===== config.mk =====
export PLATFORM = ihp-sg13g2
export DESIGN_NAME = elastic_pipe2
export DESIGN_NICKNAME = d
export VERILOG_FILES = /design/src/rtl/elastic_pkg.sv /design/src/rtl/elastic_pipe2_sat_counter.sv /design/src/rtl/elastic_pipe2.sv
export SDC_FILE = /design/constraint.sdc
export NUM_CORES = 1
export LEC_CHECK = 0
export BUFFER_PORTS_ARGS = -buffer_cell sg13g2_buf_2
export CAP_MARGIN = 20
export CORE_AREA = 18 18 81 84
export CTS_CLUSTER_SIZE = 8
export DETAILED_ROUTE_END_ITERATION = 12
export DIE_AREA = 0 0 99 102
export HOLD_SLACK_MARGIN = 0.1
export SLEW_MARGIN = 5
export SYNTH_ARGS = -nofsm -noshare
export SYNTH_HDL_FRONTEND = slang
export SYNTH_SLANG_ARGS = --single-unit
export TNS_END_PERCENT = 30

===== constraint.sdc =====
create_clock -name clk -period 1.65 [get_ports clk]
set_input_delay 0 -clock clk [delete_from_list [all_inputs] [get_ports clk]]
set_output_delay 0 -clock clk [all_outputs]
set_load 0.03 [all_outputs]

===== src/rtl/elastic_pkg.sv =====
// Shared types and defaults for the two-entry elastic pipeline register.
// Provides the occupancy/state encoding and default parameter values.
// Imported by elastic_pipe2 and its testbench.
package elastic_pkg;

    // The state encoding is the occupancy count exposed on the port.
    typedef enum logic [1:0] {
        EMPTY = 2'd0,
        ONE   = 2'd1,
        FULL  = 2'd2
    } state_e;

    localparam int DEF_WIDTH   = 4;
    localparam int DEF_STALL_W = 8;

endpackage : elastic_pkg


===== src/rtl/elastic_pipe2_sat_counter.sv =====
// Saturating up-counter: increments on each clock edge where inc=1.
// Latency: count reflects an increment one cycle after the edge that sampled inc.
// Backpressure: none. Holds at all-ones and clears only on reset.
//   Ports: clk, rst_n (async active-low), inc, count[W-1:0].
module sat_counter #(
    parameter int W = 8
) (
    input  logic         clk,
    input  logic         rst_n,
    input  logic         inc,
    output logic [W-1:0] count
);

    logic [W-1:0] count_q;
    logic [W-1:0] count_d;

    always_comb begin
        count_d = count_q;
        if (inc && (count_q != {W{1'b1}})) begin
            count_d = count_q + {{(W-1){1'b0}}, 1'b1};
        end
    end

    always_ff @(posedge clk or negedge rst_n) begin
        if (!rst_n) begin
            count_q <= '0;
        end else begin
            count_q <= count_d;
        end
    end

    assign count = count_q;

endmodule : sat_counter


===== src/rtl/elastic_pipe2.sv =====
// Two-entry elastic pipeline register (main + skid) with valid/ready on both sides.
// Latency: one cycle from push to out_valid; sustains one word per cycle.
// Backpressure: in_ready=0 only when both entries are full; all outputs are registered.
//   Ports: clk, rst_n, in_valid/in_ready/in_data, out_valid/out_ready/out_data,
//          occupancy (0..2), stall_cnt (saturating count of stalled cycles).
module elastic_pipe2
    import elastic_pkg::*;
#(
    parameter int WIDTH   = DEF_WIDTH,
    parameter int STALL_W = DEF_STALL_W
) (
    input  logic               clk,
    input  logic               rst_n,
    input  logic               in_valid,
    output logic               in_ready,
    input  logic [WIDTH-1:0]   in_data,
    output logic               out_valid,
    input  logic               out_ready,
    output logic [WIDTH-1:0]   out_data,
    output logic [1:0]         occupancy,
    output logic [STALL_W-1:0] stall_cnt
);

    state_e           state_q, state_d;
    logic [WIDTH-1:0] main_q, main_d;
    logic [WIDTH-1:0] skid_q, skid_d;
    logic             push;
    logic             pop;

    // Handshake outputs decode from state only, so there is no
    // combinational path from in_valid or out_ready to any output.
    assign in_ready  = (state_q != FULL);
    assign out_valid = (state_q != EMPTY);
    assign out_data  = main_q;
    assign occupancy = state_q;

    assign push = in_valid && in_ready;
    assign pop  = out_valid && out_ready;

    always_comb begin
        state_d = state_q;
        main_d  = main_q;
        skid_d  = skid_q;
        case (state_q)
            EMPTY: begin
                if (push) begin
                    state_d = ONE;
                    main_d  = in_data;
                end
            end
            ONE: begin
                if (push && !pop) begin
                    // Consumer stalled: park the new word behind main.
                    state_d = FULL;
                    skid_d  = in_data;
                end else if (pop && !push) begin
                    state_d = EMPTY;
                end else if (push && pop) begin
                    main_d = in_data;
                end
            end
            FULL: begin
                if (pop) begin
                    state_d = ONE;
                    main_d  = skid_q;
                end
            end
            default: begin
                state_d = EMPTY;
            end
        endcase
    end

    always_ff @(posedge clk or negedge rst_n) begin
        if (!rst_n) begin
            state_q <= EMPTY;
            main_q  <= '0;
            skid_q  <= '0;
        end else begin
            state_q <= state_d;
            main_q  <= main_d;
            skid_q  <= skid_d;
        end
    end

    sat_counter #(
        .W (STALL_W)
    ) u_stall_cnt (
        .clk   (clk),
        .rst_n (rst_n),
        .inc   (out_valid && !out_ready),
        .count (stall_cnt)
    );

endmodule : elastic_pipe2

# [Yosys cells after proc, flatten, opt, wreduce, memory -nomap -nowiden]
# Cells that the tools add are included.
[word_totals] reg_bits=18 inputBits=8
[op_classes] n_addsub=1 eq_ne=10 n_mux=11 reduce_logical=16
[op_table] cell="$mux 4" n=5
[op_table] cell="$ne 2x2->1 const B" n=6
[op_table] cell="$pmux 4 s3" n=1
[op_table] cell="$add 8x1->8 const B" n=1
[op_table] cell="$mux 2" n=4
[op_table] cell="$ne 8x8->1 const B" n=1
[op_table] cell="$logic_and 1x1->1" n=7
[op_table] cell="$pmux 2 s3" n=1
[op_table] cell="$reduce_and 6->1" n=1
[op_table] cell="$logic_not 1->1" n=3
[op_table] cell="$ne 3x3->1 const B" n=1
[op_table] cell="$reduce_and 3->1" n=1
[op_table] cell="$reduce_bool 3->1" n=1
[op_table] cell="$eq 2x1->1 const B" n=1
[op_table] cell="$eq 2x2->1 const B" n=1
[op_table] cell="$logic_not 2->1" n=1
[op_table] cell="$reduce_and 2->1" n=1
[op_table] cell="$reduce_bool 2->1" n=1

# [Depth between registers and ports, before layout]
# Gate-level depths: netlist of the first run.
[depth] word_depth=7 ltp_mapped=4 depth_no_buf=4

# [Hierarchy]
# From an unflattened synthesis of the first run, not the netlist that was laid out.
[hier_totals] cells_unflattened=69 hier_area_um2=1511.4
[modules_own_cells] mod="elastic_pipe2" instances=1 cells_per_inst=36 area_per_inst_um2=841.9
[modules_own_cells] mod="sat_counter" instances=1 cells_per_inst=33 area_per_inst_um2=669.5

# [Least setup slack after synthesis of the first run]
# Ideal clock, no wire load.
[synth_path] kind="register to register" from="register state_q[1] (netlist: occupancy[1])" to="register main_q[0] (netlist: out_data[0])" setup_time_ps=122 t_arrival_ps=894 required_time_ps=1528 path_slack_ps=634 stages_incl_launch_ff=5 synth_period_minus_slack_ps=1016 cell_sequence="dfrbpq_1 > nor2b_2 > inv_1 > mux2_1 > mux2_1"
[synth_between] elab_chain_cells=6 word_cells_on_any_way=20 classes_between="8 x eq/ne; 1 x mux; 11 x reduce/logical"
[synth_rtl] item="start, declared" line_no="elastic_pipe2.sv:24" rtl="state_e state_q, state_d;"
[synth_rtl] item="start signal, assigned" line_no="elastic_pipe2.sv:80" rtl="state_q <= state_d;"
[synth_rtl] item="$ne 2x2->1 (*)" line_no="elastic_pipe2.sv:32" rtl="assign in_ready = (state_q != FULL);"
[synth_rtl] item="via in_ready" line_no="elastic_pipe2.sv:15" rtl="output logic in_ready,"
[synth_rtl] item="$logic_and 1x1->1 (*)" line_no="elastic_pipe2.sv:37" rtl="assign push = in_valid && in_ready;"
[synth_rtl] item="$logic_not 1->1" line_no="elastic_pipe2.sv:56" rtl="end else if (pop && !push) begin"
[synth_rtl] item="$logic_and 1x1->1" line_no="elastic_pipe2.sv:56"
[synth_rtl] item="$ne 2x2->1 (no source line)"
[synth_rtl] item="$reduce_and 6->1 (no source line) (*)"
[synth_rtl] item="end signal, assigned" line_no="elastic_pipe2.sv:81" rtl="main_q <= main_d;"
[synth_rtl] item="end, declared" line_no="elastic_pipe2.sv:25" rtl="logic [WIDTH-1:0] main_q, main_d;"
# The timed path passes the listed nets; every way through them passes the cells marked *.
# A chain may end at the register's enable or synchronous reset.

# [Worst setup path in the final report of the first run]
[layout_path] from="register u_stall_cnt.count_q[0] (netlist: u_stall_cnt.count[0])" to="register u_stall_cnt.count_q[6] (netlist: u_stall_cnt.count[6])"
[layout_between] elab_chain_cells=2 word_cells_on_any_way=3 classes_between="1 x add/sub; 1 x eq/ne; 1 x reduce/logical"
[layout_rtl] item="start, declared" line_no="elastic_pipe2_sat_counter.sv:14" rtl="logic [W-1:0] count_q;"
[layout_rtl] item="start signal, assigned" line_no="elastic_pipe2_sat_counter.sv:28" rtl="count_q <= count_d;"
[layout_rtl] item="branches (longest 2 deep; another with $add 8x1->8)"
# Several ways; the timed one is not identified.

==> results.md, run 1 <==
* Status: finished clean
* Most instantiated cells after synthesis: dfrbpq_1 (18), mux2_1 (14), inv_1 (9)
* Synth Net Count at 84
* Fill cells at 236
* Final Hold Fails at 0
* Number of vias per cell at between 5 and 6
* Sequential share of the synthesized area at 55.17%
* Root Driver: buf_2
* Clk_skew at 1.711 ps
* Busiest grt layer: Metal2
* DIE AREA at 10100 um2
* Unique masters post-synth at 22
* First-pass GRT wire length at 4147 um
* Final instance area at 1938 um2
* N_taps at 0
* P_leak at 139.9 nW
* Buffers on Ports at 23
* Worst EP arrival at between 1000 and 1500 ps
* Largest net degree at the start of global routing at 9
* Gate Count Post-Synth at 76
* Fraction of the cycle the final worst path needs at between 50 and 60%
* HPWL after detailed placement at 2000 um
* Overall power at 0.001518 W
* Worst VDD drop at 4.503 mV
* GRT Metal4 Usage at 0%
* Ys flop type: dfrbpq_1
* Slew margin rel. at between 80% and 90%
* Die W at roughly 100 um
* Setup repair after global routing missed its margin: no
* ANT nets after route at 0
* Crit-path max FO at 6
* Seq cells post-synth at 18
* F_max at 1046 MHz
* Post-cts sizing count at 0
* Synth warnings at 1
* Number of vias in the routed layout at 666
* GR Metal2 Demand/Resource at 10.11%
* Die height at 102 um
* Pins Over Slew Limit at 0
* Critical Path Sink Type: flop
* Clk buf depth at 2
* Mean Syn Cell Area at 21.03 um2
* Ant diodes at 0
* # DRC at 0
* Max-cap viol count at 0
* Final period demand of the worst path at 956.3 ps
* Initial Util at 39.86%
* Synth top area share at between 50% and 60%
* Cell area after placement at roughly 1800 um2
* Worst-path clk slew at 50 ps
* Share of layout cells above drive strength 1 at 28.07%
* Clock sink total at 18
* Cell area after synthesis at 1598 um2
* Largest cells by area after synthesis: dfrbpq_1 (55%), mux2_1 (16%), inv_1 (3.1%)
* Worst slew pin tran at 282.7 ps
* Hold Path Cell Cnt at 3
* Startpoint Class: flop
* Synthesis-to-finish area growth at 21.23%
* Core Region at 4010 um2
* Worst skew pair latency at 180 ps
* GRT overflow at 0
* Drt wl/cell at between 20 and 25 um
* Final setup viols at 0
* Cell with the most instances after synthesis: dfrbpq_1
* DRT Pass-1 Iters at 4
* Synth area leader: dfrbpq_1
* Reg2Reg Depth at 3
* I/O pin cnt at 24
* CTS tree: built
* Drt first-iter violations at 38
* GP Congestion at 0.4711
* CTS Buf Count at 5
* GR Util Metal3 at 6.020%
* WP data required at between 1500 and 2000 ps
* Vias in the first global route at 651
* GRT Util Overall at around 3.9%
* Initial antenna violation count at 0
* Htree depth at 2
* Worst hold path type: in2reg
* Setup tns final at 0 ps
* PwrDens at around 800 nW/um2
* Kind of critical path: reg2reg
* Final #Nets at 122
* Row count at 17
* Total Wirelength at 2603 um
* Worst reg2reg setup slack at slightly below 700 ps
* Max-fanout violation count at 0
==> routing by layer <==
| layer | part of all wire, % | wire length, um |
|---|---|---|
| Metal2 | 56 | 1464 |
| Metal3 | 42 | 1085 |
| Metal4 | 2.0 | 52 |
| Metal5 | 0 | 0 |
==> kinds of logic (layout without fill, tap and decap cells) <==
kind of cell,count (synthesis),in the layout,synth area share (%)
multiplexers,14,14,15.89
XOR/XNOR,2,2,1.816
buffers and inverters,10,48,5.903
AND/OR/NAND/NOR,23,23,15.21
AO/OA/AOI/OAI,9,9,6.009
flip-flops,18,18,55.17
==> critical path: stages (launching register included) <==
cell	delay (ps)
dfrbpq_1	250
nand4_1	220
nor4_2	190
mux2_1	190
==> through the flow <==
| step | worst slack (ps) | util (%) | hold slack, ps | cells |
|---|---|---|---|---|
| global route | 608.2 | 48.33 | 126.1 | 114 |
| finish | 693.7 | 48.33 | 119.7 | 114 |
| global placement | 709.3 | 44.48 | 196.3 | 101 |
| floorplan | 633.5 | - | 97.01 | 76 |
| detailed placement | 704.3 | 44.48 | 203.5 | 101 |
| CTS | 691.3 | 48.33 | 112.4 | 114 |
==> cells in the final DEF (no fill, tap or decap), types with 3 or more instances in the layout <==
cell type / netlist / layout
nand2_1: 4 / 4
inv_1: 9 / 11
dlygate4sd3_1: 0 / 6
buf_1: 0 / 3
mux2_1: 14 / 14
a22oi_1: 3 / 3
buf_2: 0 / 28
nand4_1: 3 / 3
dfrbpq_1: 18 / 18
==> registers in the layout, summed over array words and instances (netlist names) <==
name	count
u_stall_cnt.count	8
out_data	4
skid_q	4
occupancy	2
==> area by class of cell <==
class                      count  area [um2]  area share [%]
sequential                    18       881.8           45.51
multi-input combinational     48       622.3           32.12
timing repair buffer          32       328.4           16.95
inverter                       9       48.99           2.528
clock buffer                   5       45.36           2.341
clock inverter                 2       10.89          0.5618
==> report_power, final <==
group          internal (W)  switching [W]
logic              0.000200       0.000255
clock network     0.0000637      0.0000902
registers          0.000816      0.0000930
total               0.00108       0.000438
==> repair_timing <==
action,4_1_cts,5_1_grt
hold endpoints to repair,11,0
hold buffers,6,0
setup buffers,0,0
==> worst paths after layout <==
kind                                                  startpoint                          endpoint
worst max-delay path            u_stall_cnt.count[0]$_DFFE_PN0P_  u_stall_cnt.count[6]$_DFFE_PN0P_
worst min-delay path                                   out_ready          occupancy[1]$_DFFE_PN0P_
worst max register to register  u_stall_cnt.count[0]$_DFFE_PN0P_  u_stall_cnt.count[6]$_DFFE_PN0P_
worst min register to register           out_data[1]$_DFFE_PN0P_           out_data[1]$_DFFE_PN0P_
max in group asynchronous                                  rst_n           out_data[0]$_DFFE_PN0P_
min in group asynchronous                                  rst_n  u_stall_cnt.count[0]$_DFFE_PN0P_
Note: power is estimated with default switching activity, not from simulation.
==> run 2: changes to the inputs <==
Settings changed: PLACE_DENSITY from default to 0.67.
Clock period 1.65 ns to 0.8 ns, I/O delays scaled along.
==> run 2 against run 1 <==
Compared with the run above:
- the run now ends with negative setup slack unresolved
- fmax is 4.1% higher
- clock skew is 11 ps higher
- combinational power grew to 2.9 times the previous value
- via count is 13% higher
- die area stayed put
- register-to-register slack worse by 810 ps
- utilization is 7.5 points higher
- wire length is 27% higher
- cell count is 20% higher
- largest power group unchanged
- highest routed layer unchanged
==> results.md, run 2 (synthesized netlist as in run 1, its figures left out) <==
* Synthesis-to-finish area growth at 39.95%
* P_leak at 126.0 nW (-9.9%)
* DRT Pass-1 Iters at 4 (unchanged)
* Worst hold path type: in2reg
* Most frequent cells in the layout: buf_2 (35), mux2_1 (14), buf_1 (12), dfrbpq_1 (12)
* Drt first-iter violations at 23 (-39%)
* HPWL after detailed placement at 2390 um (+19%)
* Slew margin rel. at 89.63% (+0.91 points)
* Critical Path Sink Type: flop
* Reg power frac at 52.5% (-7.4 points)
* # DRC at 0 (unchanged)
* Final Hold Fails at 0 (unchanged)
* Max reg flops at 8 (unchanged)
* Util after Layout at 55.79% (+7.5 points)
* WP data required at 880 ps (-840 ps)
* Startpoint Class: flop
* Final period demand of the worst path at 918.9 ps (-37.36 ps)
* Core Region at 4010 um2 (unchanged)
* Clk buf depth at 2 (unchanged)
* Most common cell after layout, fill and taps aside: buf_2
* Initial antenna violation count at 0 (unchanged)
* Worst EP arrival at 1000 ps (-30 ps)
* Combinational Power Share at 37.6% (+7.6 points)
* Pins Over Slew Limit at 0 (unchanged)
* Buffers on Ports at 23 (unchanged)
* Htree depth at 2 (unchanged)
* Max-cap viol count at 0 (unchanged)
* Die W at 99 um (unchanged)
* PnR worst setup slack at -118.9 ps (-812.6 ps)
* Vias in the first global route at 756 (+16%)
* Clock power frac at 9.9% (-0.2 points)
* Worst-path clk slew at 60 ps (about the same)
* Switching share of power at 29.30% (+0.42 points)
* I/O pin cnt at 24 (unchanged)
* Worst slew pin tran at 259.9 ps (-22.78 ps)
* Final setup viols at 13 (+13)
* Setup repair after global routing missed its margin: yes
* Worst skew pair latency at 200 ps (+20 ps)
* Fraction of the cycle the final worst path needs at 114.9% (+57 points)
* Clock sink total at 18 (unchanged)
* GP Congestion at 0.4704 (-0.15%)
* Largest net degree at the start of global routing at 8 (-1)
* Kind of critical path: reg2reg
* Placed cells at 116 (+15%)
* Root Driver: buf_2
* Drt wl/cell at 24.17 um (+5.8%)
* Failing checks: negative setup slack
* Clk_skew at 12.51 ps (+10.80 ps)
* Ant diodes at 0 (unchanged)
* DIE AREA at 10100 um2 (unchanged)
* Row count at 17 (unchanged)
* Initial Util at 39.86% (unchanged)
* CTS tree: built
* First-pass GRT wire length at 4910 um (+18%)
* ANT nets after route at 0 (unchanged)
* Status: finished, violations left
* Non-filler cells, final at 137 (+20%)
* Internal power at 0.002492 W (+130%)
* Share of layout cells above drive strength 1 at 39.42% (+11 points)
* Hold_sp: out_ready
* CTS Buf Count at 5 (unchanged)
* GRT Util Overall at 4.683% (+0.75 points)
* Fill cells at 221 (-6.4%)
* PwrDens at 1575 nW/um2 (+100%)
* Worst R2R Start: u_stall_cnt.count[3]$_DFFE_PN0P_
* Number of vias per cell at 5.482 (-6.2%)
* F_max at 1088 MHz (+4.1%)
* CP startpoint: u_stall_cnt.count[3]$_DFFE_PN0P_
* P_sw at 0.001032 W (+140%)
* Number of vias in the routed layout at 751 (+13%)
* GRT overflow at 0 (unchanged)
* Total Wirelength at 3311 um (+27%)
* Final #Nets at 144 (+18%)
* Max-fanout violation count at 0 (unchanged)
* Worst VDD drop at 6.009 mV (+33%)
* Crit-path max FO at 3 (-3)
* Die height at 102 um (unchanged)
* Setup tns final at -900.6 ps (-900.6 ps)
* N_taps at 0 (unchanged)
[run 2: final cells by class]
| type | instances | area (um2) | share of cell area [%] |
|---|---|---|---|
| Multi-Input combinational cell | 48 | 640.5 | 28.63 |
| Timing Repair Buffer | 54 | 584.2 | 26.12 |
| Clock buffer | 6 | 52.62 | 2.352 |
| Inverter | 9 | 56.25 | 2.514 |
| Clock inverter | 2 | 10.89 | 0.4866 |
| Sequential cell | 18 | 892.7 | 39.90 |
[run 2: worst max-delay path, cell delays in order (launching register included)]
cell	delay [ps]
dfrbpq_2	210
buf_8	80
and4_1	100
a221oi_1	170
buf_2	150
xor2_1	100
[run 2: stage by stage]
stage | setup WS [ps] | power [W] | instance area [um2] | hold WS [ps]
after floorplan | -97.36 | 0.002526 | 1617 | 97.01
final | -118.9 | 0.003524 | 2237 | 152.3
after global routing | -160.3 | 0.003694 | 2237 | 149.8
after detailed placement | -97.80 | 0.002991 | 1920 | 203.5
after global placement | -54.44 | 0.002948 | 1920 | 202.0
after CTS | -54.44 | 0.003437 | 2185 | 139.2
[run 2: final timing paths]
check / end / slack [ps] / cells after the start
setup / recovery: u_stall_cnt.count[0]$_DFFE_PN0P_ / -120 / 5
hold / removal: occupancy[0]$_DFFE_PN0P_ / 150 / 4
setup reg to reg: u_stall_cnt.count[0]$_DFFE_PN0P_ / -120 / 5
hold reg to reg: out_data[1]$_DFFE_PN0P_ / 320 / 1
max in group asynchronous: u_stall_cnt.count[5]$_DFFE_PN0P_ / 220 / 3
min in group asynchronous: skid_q[0]$_DFFE_PN0P_ / 380 / 2
[run 2: what timing repair did]
action	in CTS	in global routing
endpoints found under the hold margin	16	1
pin swaps	4	6
setup endpoints to repair	17	18
resized for setup	6	5
hold buffers	9	1
setup buffers	2	1
[run 2: per-layer routing]
layer | wire (um) | GRT usage, % | vias to the layer above | share of wire, %
Metal5 | 0 | 0 | - | 0
Metal4 | 28 | 0 | 0 | 0.85
Metal3 | 1373 | 7.098 | 10 | 41
Metal2 | 1909 | 12.13 | 338 | 58
Metal1 | - | - | 403 | -
[run 2: power by group through the flow]
stage                     Combinational (W)  Clock (W)  Sequential (W)
after detailed placement            0.00114          0         0.00185
final                               0.00133   0.000350         0.00185
after CTS                           0.00124   0.000357         0.00183
after floorplan                    0.000411          0         0.00211
after global placement              0.00111          0         0.00183
after global routing                0.00142   0.000399         0.00188
